$ cat config.mk
export PLATFORM = ihp-sg13g2
export DESIGN_NAME = shift_serdes_flat
export DESIGN_NICKNAME = d
export VERILOG_FILES = /design/src/rtl/shift_serdes_if.sv /design/src/rtl/shift_serdes.sv /design/src/flat_wrapper.sv
export SDC_FILE = /design/constraint.sdc
export NUM_CORES = 1
export LEC_CHECK = 0
export BUFFER_PORTS_ARGS = -buffer_cell sg13g2_buf_2
export CORE_ASPECT_RATIO = 0.9
export CORE_MARGIN = 22
export CORE_UTILIZATION = 29
export CTS_CLUSTER_DIAMETER = 30
export DETAILED_ROUTE_END_ITERATION = 8
export PLACE_DENSITY = 0.51
export SYNTH_ARGS = -nofsm -noshare
export SYNTH_HDL_FRONTEND = slang
export SYNTH_SLANG_ARGS = --single-unit
$ cat constraint.sdc
create_clock -name clk -period 1.5 [get_ports clk]
set_clock_uncertainty 0.2 [all_clocks]
set_input_delay 0.15 -clock clk [delete_from_list [all_inputs] [get_ports clk]]
set_output_delay 0.15 -clock clk [all_outputs]
set_load 0.1 [all_outputs]
$ cat src/rtl/shift_serdes_if.sv
// rtl/shift_serdes_if.sv - load handshake, serial pins and captured-word outputs of shift_serdes
interface shift_serdes_if #(
    parameter int WIDTH = 8
);
    logic             load_valid;
    logic             load_ready;
    logic [WIDTH-1:0] par_in;
    logic             shift_en;
    logic             ser_in;
    logic             ser_out;
    logic             ser_valid;
    logic [WIDTH-1:0] par_out;
    logic             out_valid;

    modport master (
        output load_valid, par_in, shift_en, ser_in,
        input  load_ready, ser_out, ser_valid, par_out, out_valid
    );

    modport slave (
        input  load_valid, par_in, shift_en, ser_in,
        output load_ready, ser_out, ser_valid, par_out, out_valid
    );
endinterface

$ cat src/rtl/shift_serdes.sv
// rtl/shift_serdes.sv - full-duplex parallel/serial shift engine with load handshake and stall
module shift_serdes #(
    parameter int WIDTH     = 8,
    parameter int MSB_FIRST = 1
) (
    input  logic                 clk,
    input  logic                 rst,
    shift_serdes_if.slave        bus
);
    localparam int CNT_W = (WIDTH > 2) ? $clog2(WIDTH) : 1;

    localparam logic [0:0] IDLE  = 1'b0;
    localparam logic [0:0] SHIFT = 1'b1;

    logic [0:0]       state_q, state_d;
    logic [WIDTH-1:0] shreg_q, shreg_d;
    logic [CNT_W-1:0] cnt_q, cnt_d;
    logic [WIDTH-1:0] par_out_q, par_out_d;
    logic             out_valid_q, out_valid_d;

    logic [WIDTH-1:0] shifted;
    logic             last;
    logic             accept;

    assign last   = (state_q == SHIFT) && bus.shift_en && (cnt_q == CNT_W'(WIDTH - 1));
    assign accept = bus.load_valid && bus.load_ready;

    always_comb begin
        if (MSB_FIRST != 0) begin
            shifted = {shreg_q[WIDTH-2:0], bus.ser_in};
        end else begin
            shifted = {bus.ser_in, shreg_q[WIDTH-1:1]};
        end
    end

    always_comb begin
        state_d     = state_q;
        shreg_d     = shreg_q;
        cnt_d       = cnt_q;
        par_out_d   = par_out_q;
        out_valid_d = 1'b0;
        case (state_q)
            IDLE: begin
                if (accept) begin
                    shreg_d = bus.par_in;
                    cnt_d   = '0;
                    state_d = SHIFT;
                end
            end
            default: begin
                if (bus.shift_en) begin
                    shreg_d = shifted;
                    cnt_d   = cnt_q + CNT_W'(1);
                end
                // A load on the final shift starts the next frame with no idle gap.
                if (last) begin
                    par_out_d   = shifted;
                    out_valid_d = 1'b1;
                    cnt_d       = '0;
                    if (accept) begin
                        shreg_d = bus.par_in;
                    end else begin
                        state_d = IDLE;
                    end
                end
            end
        endcase
    end

    always_ff @(posedge clk) begin
        if (rst) begin
            state_q     <= IDLE;
            shreg_q     <= '0;
            cnt_q       <= '0;
            par_out_q   <= '0;
            out_valid_q <= 1'b0;
        end else begin
            state_q     <= state_d;
            shreg_q     <= shreg_d;
            cnt_q       <= cnt_d;
            par_out_q   <= par_out_d;
            out_valid_q <= out_valid_d;
        end
    end

    assign bus.load_ready = (state_q == IDLE) || last;
    assign bus.ser_valid  = (state_q == SHIFT);
    assign bus.ser_out    = (state_q == SHIFT) ?
                            ((MSB_FIRST != 0) ? shreg_q[WIDTH-1] : shreg_q[0]) : 1'b0;
    assign bus.par_out    = par_out_q;
    assign bus.out_valid  = out_valid_q;
endmodule

$ cat src/flat_wrapper.sv
// flat-port wrapper written by rule: the top's interface ports become plain ports
module shift_serdes_flat 
#(
    parameter int WIDTH     = 8,
    parameter int MSB_FIRST = 1
)
  (clk, rst, bus_load_valid, bus_par_in, bus_shift_en, bus_ser_in, bus_load_ready, bus_ser_out, bus_ser_valid, bus_par_out, bus_out_valid);
  shift_serdes_if #(.WIDTH(WIDTH)) bus_i ();
  input  logic clk;
  input  logic rst;
  input wire logic [$bits(bus_i.load_valid)-1:0] bus_load_valid;
  input wire logic [$bits(bus_i.par_in)-1:0] bus_par_in;
  input wire logic [$bits(bus_i.shift_en)-1:0] bus_shift_en;
  input wire logic [$bits(bus_i.ser_in)-1:0] bus_ser_in;
  output wire logic [$bits(bus_i.load_ready)-1:0] bus_load_ready;
  output wire logic [$bits(bus_i.ser_out)-1:0] bus_ser_out;
  output wire logic [$bits(bus_i.ser_valid)-1:0] bus_ser_valid;
  output wire logic [$bits(bus_i.par_out)-1:0] bus_par_out;
  output wire logic [$bits(bus_i.out_valid)-1:0] bus_out_valid;
  assign bus_i.load_valid = bus_load_valid;
  assign bus_i.par_in = bus_par_in;
  assign bus_i.shift_en = bus_shift_en;
  assign bus_i.ser_in = bus_ser_in;
  assign bus_load_ready = bus_i.load_ready;
  assign bus_ser_out = bus_i.ser_out;
  assign bus_ser_valid = bus_i.ser_valid;
  assign bus_par_out = bus_i.par_out;
  assign bus_out_valid = bus_i.out_valid;
  shift_serdes #(.WIDTH(WIDTH), .MSB_FIRST(MSB_FIRST)) u_core (.clk(clk), .rst(rst), .bus(bus_i));
endmodule
==> results.ini, run 1 <==
[critical_path]
cp_cell_sequence=nand3_1 > nand2b_1 > nand2_2 > buf_4
cp.required_ns=1.15
endpoint_kind=output pin
slowest_stage=dfrbpq_1
critPathMaxStageDelay_ns=0.26
path_class=register to output pin
cp-start-kind=register
cp.arrival_ns=1.06
path_max_fanout=8

[global_routing]
grt_pass1_vias=1031
grt_pass1_wl_um=6400
grt_max_degree=9
grt_overflow=0
grt_usage=0.0358
antenna_found_initial=0

[floorplanning]
rows=20
die_w_um=132
initial_core_util=0.305
taps=0
io-pin-count=25
coreArea_mm2=0.00660
die_h_um=123
dieArea_mm2=0.0162

[drt]
drt-initial-drc-count=69
drc=0
ant_nets=0
post_drt_wl_per_cell_um=22.2
viasPerCell=5.43
first_pass_iters=4
vias=993
drt-total-wl_um=4060

[timing]
hold_violations=1
rsz0062_at_grt=no
slew_violations=0
fin_tns_setup_ns=0
max_freq_ghz=0.711
period_needed_ns=1.41
relSlewSlack=0.892
worstMarginPinSlew_ns=0.270
setup-violations-final=0
finalCritPeriodShare=0.938
whs_ns=-0.00104
drv_fanout=0

[final_layout]
insertedDiodeCount=0
nFillCells=435
drive_gt1_frac=0.240
regArea_mm2=0.00103
syn_to_final_growth_pct=26.9
multi_input_comb_area_um2=816
fin_area_mm2=0.00255
final_nets=195
fin_util=0.387
final_cells=183

[clock_tree]
cts_sinks=21
cts_max_level=2
cts_tree=built
numCtsBuffers=5
root_buffer=buf_4
postCtsSetupRepairBufs=0
clockBufferDepth=2
clock_latency_ns=0.19
clk_pin_slew_ns=0.05

[placed_design]
place_area_mm2=0.00233
dp_cells=167
port_buffers=24
dp_hpwl_um=3020
place_congestion=0.493

[yosys]
synth-seq-cells=21
synth_flop_cell=dfrbpq_1
yosysWarnings=1
yosys.cell_types.count=23
ys_seq_area_frac=0.511
synthCells=122
avgSynthCellArea_um2=16.5
syn_area_mm2=0.00201

[min_path]
hp-class=input pin to register

[outcome]
status=finished with violations
violations=hold timing

[power]
powerDensity_mw_per_mm2=458
ir_drop_uv=4270
leakage_nw=262

[run]
max_cap_viol_count=0

-- per-stage QoR --
step,power [mW],hold slack [ns],worst slack [ns]
2_1_floorplan,0.876,0.00872,0.0795
3_3_place_gp,0.900,0.0975,0.270
3_5_place_dp,0.901,0.0977,0.249
4_1_cts,1.18,0.00258,0.0335
5_1_grt,1.21,0.00872,0.00201
6_report,1.17,-0.00104,0.0936
-- cell usage in the layout, fill, tap and decap left out --
| master | n |
|---|---|
| buf_2 | 23 |
| o21ai_1 | 11 |
| dlygate4sd3_1 | 8 |
| a21oi_1 | 12 |
| and2_1 | 2 |
| buf_1 | 7 |
| nand2_1 | 17 |
| nor2b_1 | 2 |
| nor2_1 | 9 |
| dfrbpq_2 | 1 |
| buf_4 | 6 |
| or2_2 | 1 |
| dfrbpq_1 | 20 |
| nor3_2 | 1 |
| nand2b_1 | 1 |
| a21oi_2 | 8 |
| tiehi | 21 |
| nand2_2 | 1 |
| inv_1 | 14 |
| nor3_1 | 2 |
| nand3_1 | 3 |
| and2_2 | 1 |
| a221oi_1 | 8 |
| nand4_1 | 2 |
| nor2b_2 | 2 |
-- layout make-up --
type	instances	share of cell area
Multi-Input combinational cell	83	0.320
Sequential cell	21	0.404
Clock buffer	5	0.0284
Inverter	11	0.0235
Clock inverter	3	0.00640
Tie cell	21	0.0597
Timing Repair Buffer	39	0.158
-- kinds of logic after synthesis --
kind of cell,synth area share
compound gates,0.219
flops,0.511
buf+inv,0.0812
other cells,0.00361
simple gates,0.185
-- power by group --
part | total (mW) | internal (mW) | switching [mW]
Clock | 0.262 | 0.129 | 0.133
Combinational | 0.110 | 0.0428 | 0.0667
Sequential | 0.796 | 0.783 | 0.0135
Total | 1.17 | 0.954 | 0.214
-- sequential cells by signal, indices dropped and copies added (netlist names) --
signal	cells
u_core.bus.par_out	8
u_core.shreg_q	8
u_core.cnt_q	3
u_core.bus.out_valid	1
u_core.bus.ser_valid	1
-- critical path: cells and delay by family (launching register included) --
kind,cells,cell delay (ns)
DFF,1,0.26
buffers and inverters,1,0.17
and+or+nand+nor,3,0.45
-- cell usage after synthesis, drive strengths merged, types with 3 or more instances --
master	n	share of area
dfrbpq	21	0.51
o21ai	11	0.050
a21oi	20	0.11
and2	3	0.014
nand2	18	0.065
buf	6	0.051
nand3	3	0.014
a221oi	8	0.058
nor2	9	0.032
nor3	3	0.017
nor2b	4	0.022
inv	11	0.030
-- per-layer routing --
metal | vias up | global-route usage | routed length (um)
Metal1 | 536 | - | -
Metal2 | 449 | 0.0865 | 2190
Metal3 | 8 | 0.0598 | 1850
Metal4 | 0 | 0 | 18
Metal5 | - | 0 | 0
-- repair_timing --
| item | 4_1_cts | 5_1_grt |
|---|---|---|
| setup endpoints to repair | 0 | 1 |
| hold endpoints to repair | 11 | 0 |
| resized for setup | 0 | 1 |
| hold buffers | 8 | 0 |
-- final timing paths --
check / endpoint / from / depth (start not counted) / slack, ns
hold / removal: u_core.shreg_q[4]$_SDFFE_PP0P_ / bus_par_in[4] / 3 / -0.001
setup reg to reg: u_core.shreg_q[5]$_SDFFE_PP0P_ / u_core.cnt_q[0]$_SDFFE_PP0P_ / 4 / 0.22
hold reg to reg: u_core.bus.par_out[2]$_SDFFE_PP0P_ / u_core.bus.par_out[2]$_SDFFE_PP0P_ / 2 / 0.11
setup / recovery: bus_load_ready / u_core.cnt_q[0]$_SDFFE_PP0P_ / 4 / 0.09
No activity file was read; power rests on OpenSTA's default activity.
==> run 2, diff against run 1 <==
GPL_TIMING_DRIVEN = 0   (was unset)
==> results.ini, run 2 (synthesis results as in run 1) <==
[clock_tree]
cts_max_level=2
cts_sinks=21
clk_pin_slew_ns=0.05
numCtsBuffers=5
clock_latency_ns=0.19
root_buffer=buf_4
cts_tree=built
clockBufferDepth=2

[critical_path]
slowest_stage=dfrbpq_1
cp.arrival_ns=1.08
critPathMaxStageDelay_ns=0.27
endpoint_kind=output pin
cp_cell_sequence=nand3_1 > nand2b_1 > buf_2 > buf_8 > nand2_2 > buf_8
cp.required_ns=1.15
path_class=register to output pin
worst-r2r-setup-slack_ns=0.16
timing.rr.start=u_core.bus.ser_valid$_SDFF_PP0_
critPathMostFrequentCell=buf_8
endpoint=bus_load_ready
r2r_cells=8
worstSetupStartpoint=u_core.cnt_q[0]$_SDFFE_PP0P_
path_max_fanout=8
cp-start-kind=register
worstReg2RegEnd=u_core.bus.par_out[7]$_SDFFE_PP0P_

[timing]
drv_fanout=0
whs_ns=0.00661
period_needed_ns=1.43
hold_violations=0
worstMarginPinSlew_ns=0.285
finalCritPeriodShare=0.954
setup-violations-final=0
worst_slack_ns=0.0685
slew_violations=0
fin_tns_setup_ns=0
max_freq_ghz=0.699
relSlewSlack=0.886

[floorplanning]
rows=20
dieArea_mm2=0.0162
io-pin-count=25
die_h_um=123
taps=0
coreArea_mm2=0.00660
initial_core_util=0.305
die_w_um=132

[global_routing]
grt_usage=0.0368
grt_overflow=0
gr-usage-metal4=0
grt_pass1_wl_um=6670
metal3_usage=0.0572
gr-usage-metal2=0.0941
busiest_layer=Metal2
grt_pass1_vias=1073
antenna_found_initial=0
grt_max_degree=9

[placed_design]
dp_hpwl_um=3150
place_congestion=0.492
place_ws_ns=-0.0577
port_buffers=24

[power]
power_mw=1.19
leakage_nw=255
powerDensity_mw_per_mm2=430
ir_drop_uv=2930

[final_layout]
final_common_cell=buf_2
syn_to_final_growth_pct=37.1
final_cell_mix=buf_2, tiehi, dfrbpq_1
final_nets=206
fin_util=0.418
insertedDiodeCount=0
drive_gt1_frac=0.278

[drt]
viasPerCell=5.07
first_pass_iters=4
drt-initial-drc-count=23
drc=0
post_drt_wl_per_cell_um=20.9
vias=984
ant_nets=0
drt-total-wl_um=4060

[run]
max_cap_viol_count=0

[outcome]
status=finished clean

[min_path]
hp-class=input pin to register

## run 2: how the worst min path moves through the flow
stage,cells after the start,slack [ns],endpoint,startpoint
finish,4,0.007,u_core.cnt_q[2]$_SDFFE_PP0P_,bus_load_valid
global route,3,0.02,u_core.shreg_q[2]$_SDFFE_PP0P_,bus_par_in[2]
CTS,4,0.003,u_core.cnt_q[2]$_SDFFE_PP0P_,bus_load_valid
detailed placement,2,0.1,u_core.bus.par_out[1]$_SDFFE_PP0P_,u_core.bus.par_out[1]$_SDFFE_PP0P_
global placement,2,0.1,u_core.bus.par_out[0]$_SDFFE_PP0P_,u_core.bus.par_out[0]$_SDFFE_PP0P_
floorplan,1,0.009,u_core.cnt_q[1]$_SDFFE_PP0P_,rst
## run 2: metrics by stage
step           std cells  instance area (um2)
2_1_floorplan        142                 2160
4_1_cts              192                 2720
3_3_place_gp         166                 2380
5_1_grt              194                 2760
3_5_place_dp         173                 2430
6_report             194                 2760
## run 2: area by class of cell
cell class,instances,area (um2)
buffer,6,103
clock buffer,5,72.6
clock inverter,3,16.3
fill,423,3850
inverter,11,59.9
multi-input combinational,83,816
sequential,21,1030
tie,21,152
timing repair buffer,44,506
## run 2: repair_timing
action / in CTS / in global routing
gates resized for setup: 6 / 5
setup buffers: 1 / 2
endpoints found under the setup margin: 9 / 8
pin swaps: 1 / 1
hold buffers: 10 / 0
hold endpoints to repair: 11 / 0
## run 2: power by group
group	internal, mW	switching [mW]
clock	0.129	0.129
combinational	0.0631	0.0699
sequential	0.783	0.0134
## run 2: worst max-delay path: cells and delay by family (launching register included)
kind,cells,cell delay [ns]
DFF,1,0.27
buffers and inverters,3,0.30
and+or+nand+nor,3,0.33
## run 2: routing by layer
metal | part of all wire | routed length [um]
Metal2 | 0.57 | 2320
Metal3 | 0.42 | 1720
Metal4 | 0.0037 | 15
Metal5 | 0 | 0
==> run 3, diff against run 2 <==
BUFFER_PORTS_ARGS = unset   (was -buffer_cell sg13g2_buf_2)
CELL_PAD_IN_SITES_DETAIL_PLACEMENT = 1   (was unset)
CELL_PAD_IN_SITES_GLOBAL_PLACEMENT = 1   (was unset)
CORE_UTILIZATION = 37   (was 29)
DONT_BUFFER_PORTS = 1   (was unset)
PLACE_DENSITY = 0.67   (was 0.51)
==> results.ini, run 3 (synthesis results as in run 1) <==
[clock_tree]
root_buffer=buf_4
clockBufferDepth=2
clock_latency_ns=0.19
cts_sinks=21
cts_tree=built
clk_pin_slew_ns=0.04
numCtsBuffers=5
cts_max_level=2

[drt]
drt-initial-drc-count=46
drt-total-wl_um=4360
viasPerCell=5.40
first_pass_iters=4
ant_nets=0
post_drt_wl_per_cell_um=24.3
vias=967
drc=0

[critical_path]
path_max_fanout=5
path_class=register to output pin
endpoint_kind=output pin
r2r_cells=8
cp.required_ns=1.15
cp-start-kind=register
cp.arrival_ns=1.15

[global_routing]
grt_pass1_vias=1088
grt_overflow=0
grt_usage=0.0486
grt_max_degree=9
antenna_found_initial=0
grt_pass1_wl_um=7120

[timing]
rsz0062_at_grt=yes
relSlewSlack=0.819
drv_fanout=0
hold_violations=0
finalCritPeriodShare=0.999
whs_ns=0.0543
worstMarginPinSlew_ns=0.453
slew_violations=0
period_needed_ns=1.50
fin_tns_setup_ns=0
setup-violations-final=0
max_freq_ghz=0.667

[min_path]
holdPathStages=4
hp-class=input pin to register

[final_layout]
nFillCells=366
insertedDiodeCount=0
fin_util=0.503
drive_gt1_frac=0.201
final_nets=191
syn_to_final_growth_pct=31.4
final_common_cell=tiehi
final_cell_mix=tiehi, dfrbpq_1, inv_1

[run]
max_cap_viol_count=0

[placed_design]
port_buffers=0
place_congestion=0.474
dp_hpwl_um=3170

[floorplanning]
taps=0
die_h_um=114
coreArea_mm2=0.00526
rows=18
dieArea_mm2=0.0139
io-pin-count=25
die_w_um=122
initial_core_util=0.383

[power]
ir_drop_uv=2670
powerDensity_mw_per_mm2=447
leakage_nw=161

[outcome]
status=finished clean

[run 3: changes by cell type in the layout (fill, tap and decap cells not counted), sizes merged]
cell and change:
dlygate4sd3 +2, buf -17
[run 3: worst max-delay path, stage by stage (launching register included)]
cell and delay (ns):
dfrbpq_2 0.35, buf_16 0.14, and2_2 0.10, nand2b_1 0.09, buf_8 0.10, nand2_2 0.17
[run 3: layer usage]
| metal | vias up | routed length [um] | GRT usage |
|---|---|---|---|
| Metal1 | 527 | - | - |
| Metal2 | 429 | 2520 | 0.134 |
| Metal3 | 11 | 1790 | 0.0686 |
| Metal4 | 0 | 46 | 0 |
| Metal5 | - | 0 | 0 |
[run 3: final timing paths]
check	startpoint	to	slack (ns)
hold / removal	bus_load_valid	u_core.shreg_q[7]$_SDFFE_PP0P_	0.05
setup reg to reg	u_core.bus.ser_valid$_SDFF_PP0_	u_core.bus.par_out[2]$_SDFFE_PP0P_	0.02
setup / recovery	u_core.bus.ser_valid$_SDFF_PP0_	bus_load_ready	0.001
hold reg to reg	u_core.shreg_q[3]$_SDFFE_PP0P_	u_core.bus.par_out[4]$_SDFFE_PP0P_	0.14
[run 3: layout make-up]
| type | count | area, um2 | area share |
|---|---|---|---|
| flip-flops and latches | 21 | 1030 | 0.390 |
| multi-input cells | 83 | 833 | 0.315 |
| repair buffers | 30 | 379 | 0.143 |
| tie cells | 21 | 152 | 0.0577 |
| plain buffers | 5 | 99.8 | 0.0377 |
| clock buffers | 5 | 72.6 | 0.0275 |
| inverters | 11 | 59.9 | 0.0226 |
| clock inverters | 3 | 16.3 | 0.00618 |
[run 3: per-stage QoR]
| stage | instance area, um2 | setup slack, ns | instances | power, mW |
|---|---|---|---|---|
| after floorplan | 2160 | 0.0795 | 142 | 0.876 |
| after global placement | 2160 | -0.00998 | 142 | 0.891 |
| after detailed placement | 2210 | -0.340 | 149 | 0.898 |
| after CTS | 2690 | -0.0737 | 181 | 1.19 |
| after global routing | 2640 | -0.0565 | 179 | 1.22 |
| final | 2640 | 0.00135 | 179 | 1.18 |
[run 3: power by group]
group	internal, mW	switching [mW]
Sequential	0.783	0.0212
Clock	0.129	0.132
Combinational	0.0543	0.0620
Total	0.966	0.215
[run 3: repair_timing]
item / in CTS / in global routing
endpoints found under the hold margin: 14 / 0
setup endpoints to repair: 20 / 19
resized for setup: 19 / 1
hold buffers: 12 / 0
setup buffers: 13 / 0
pin swaps: 4 / 2
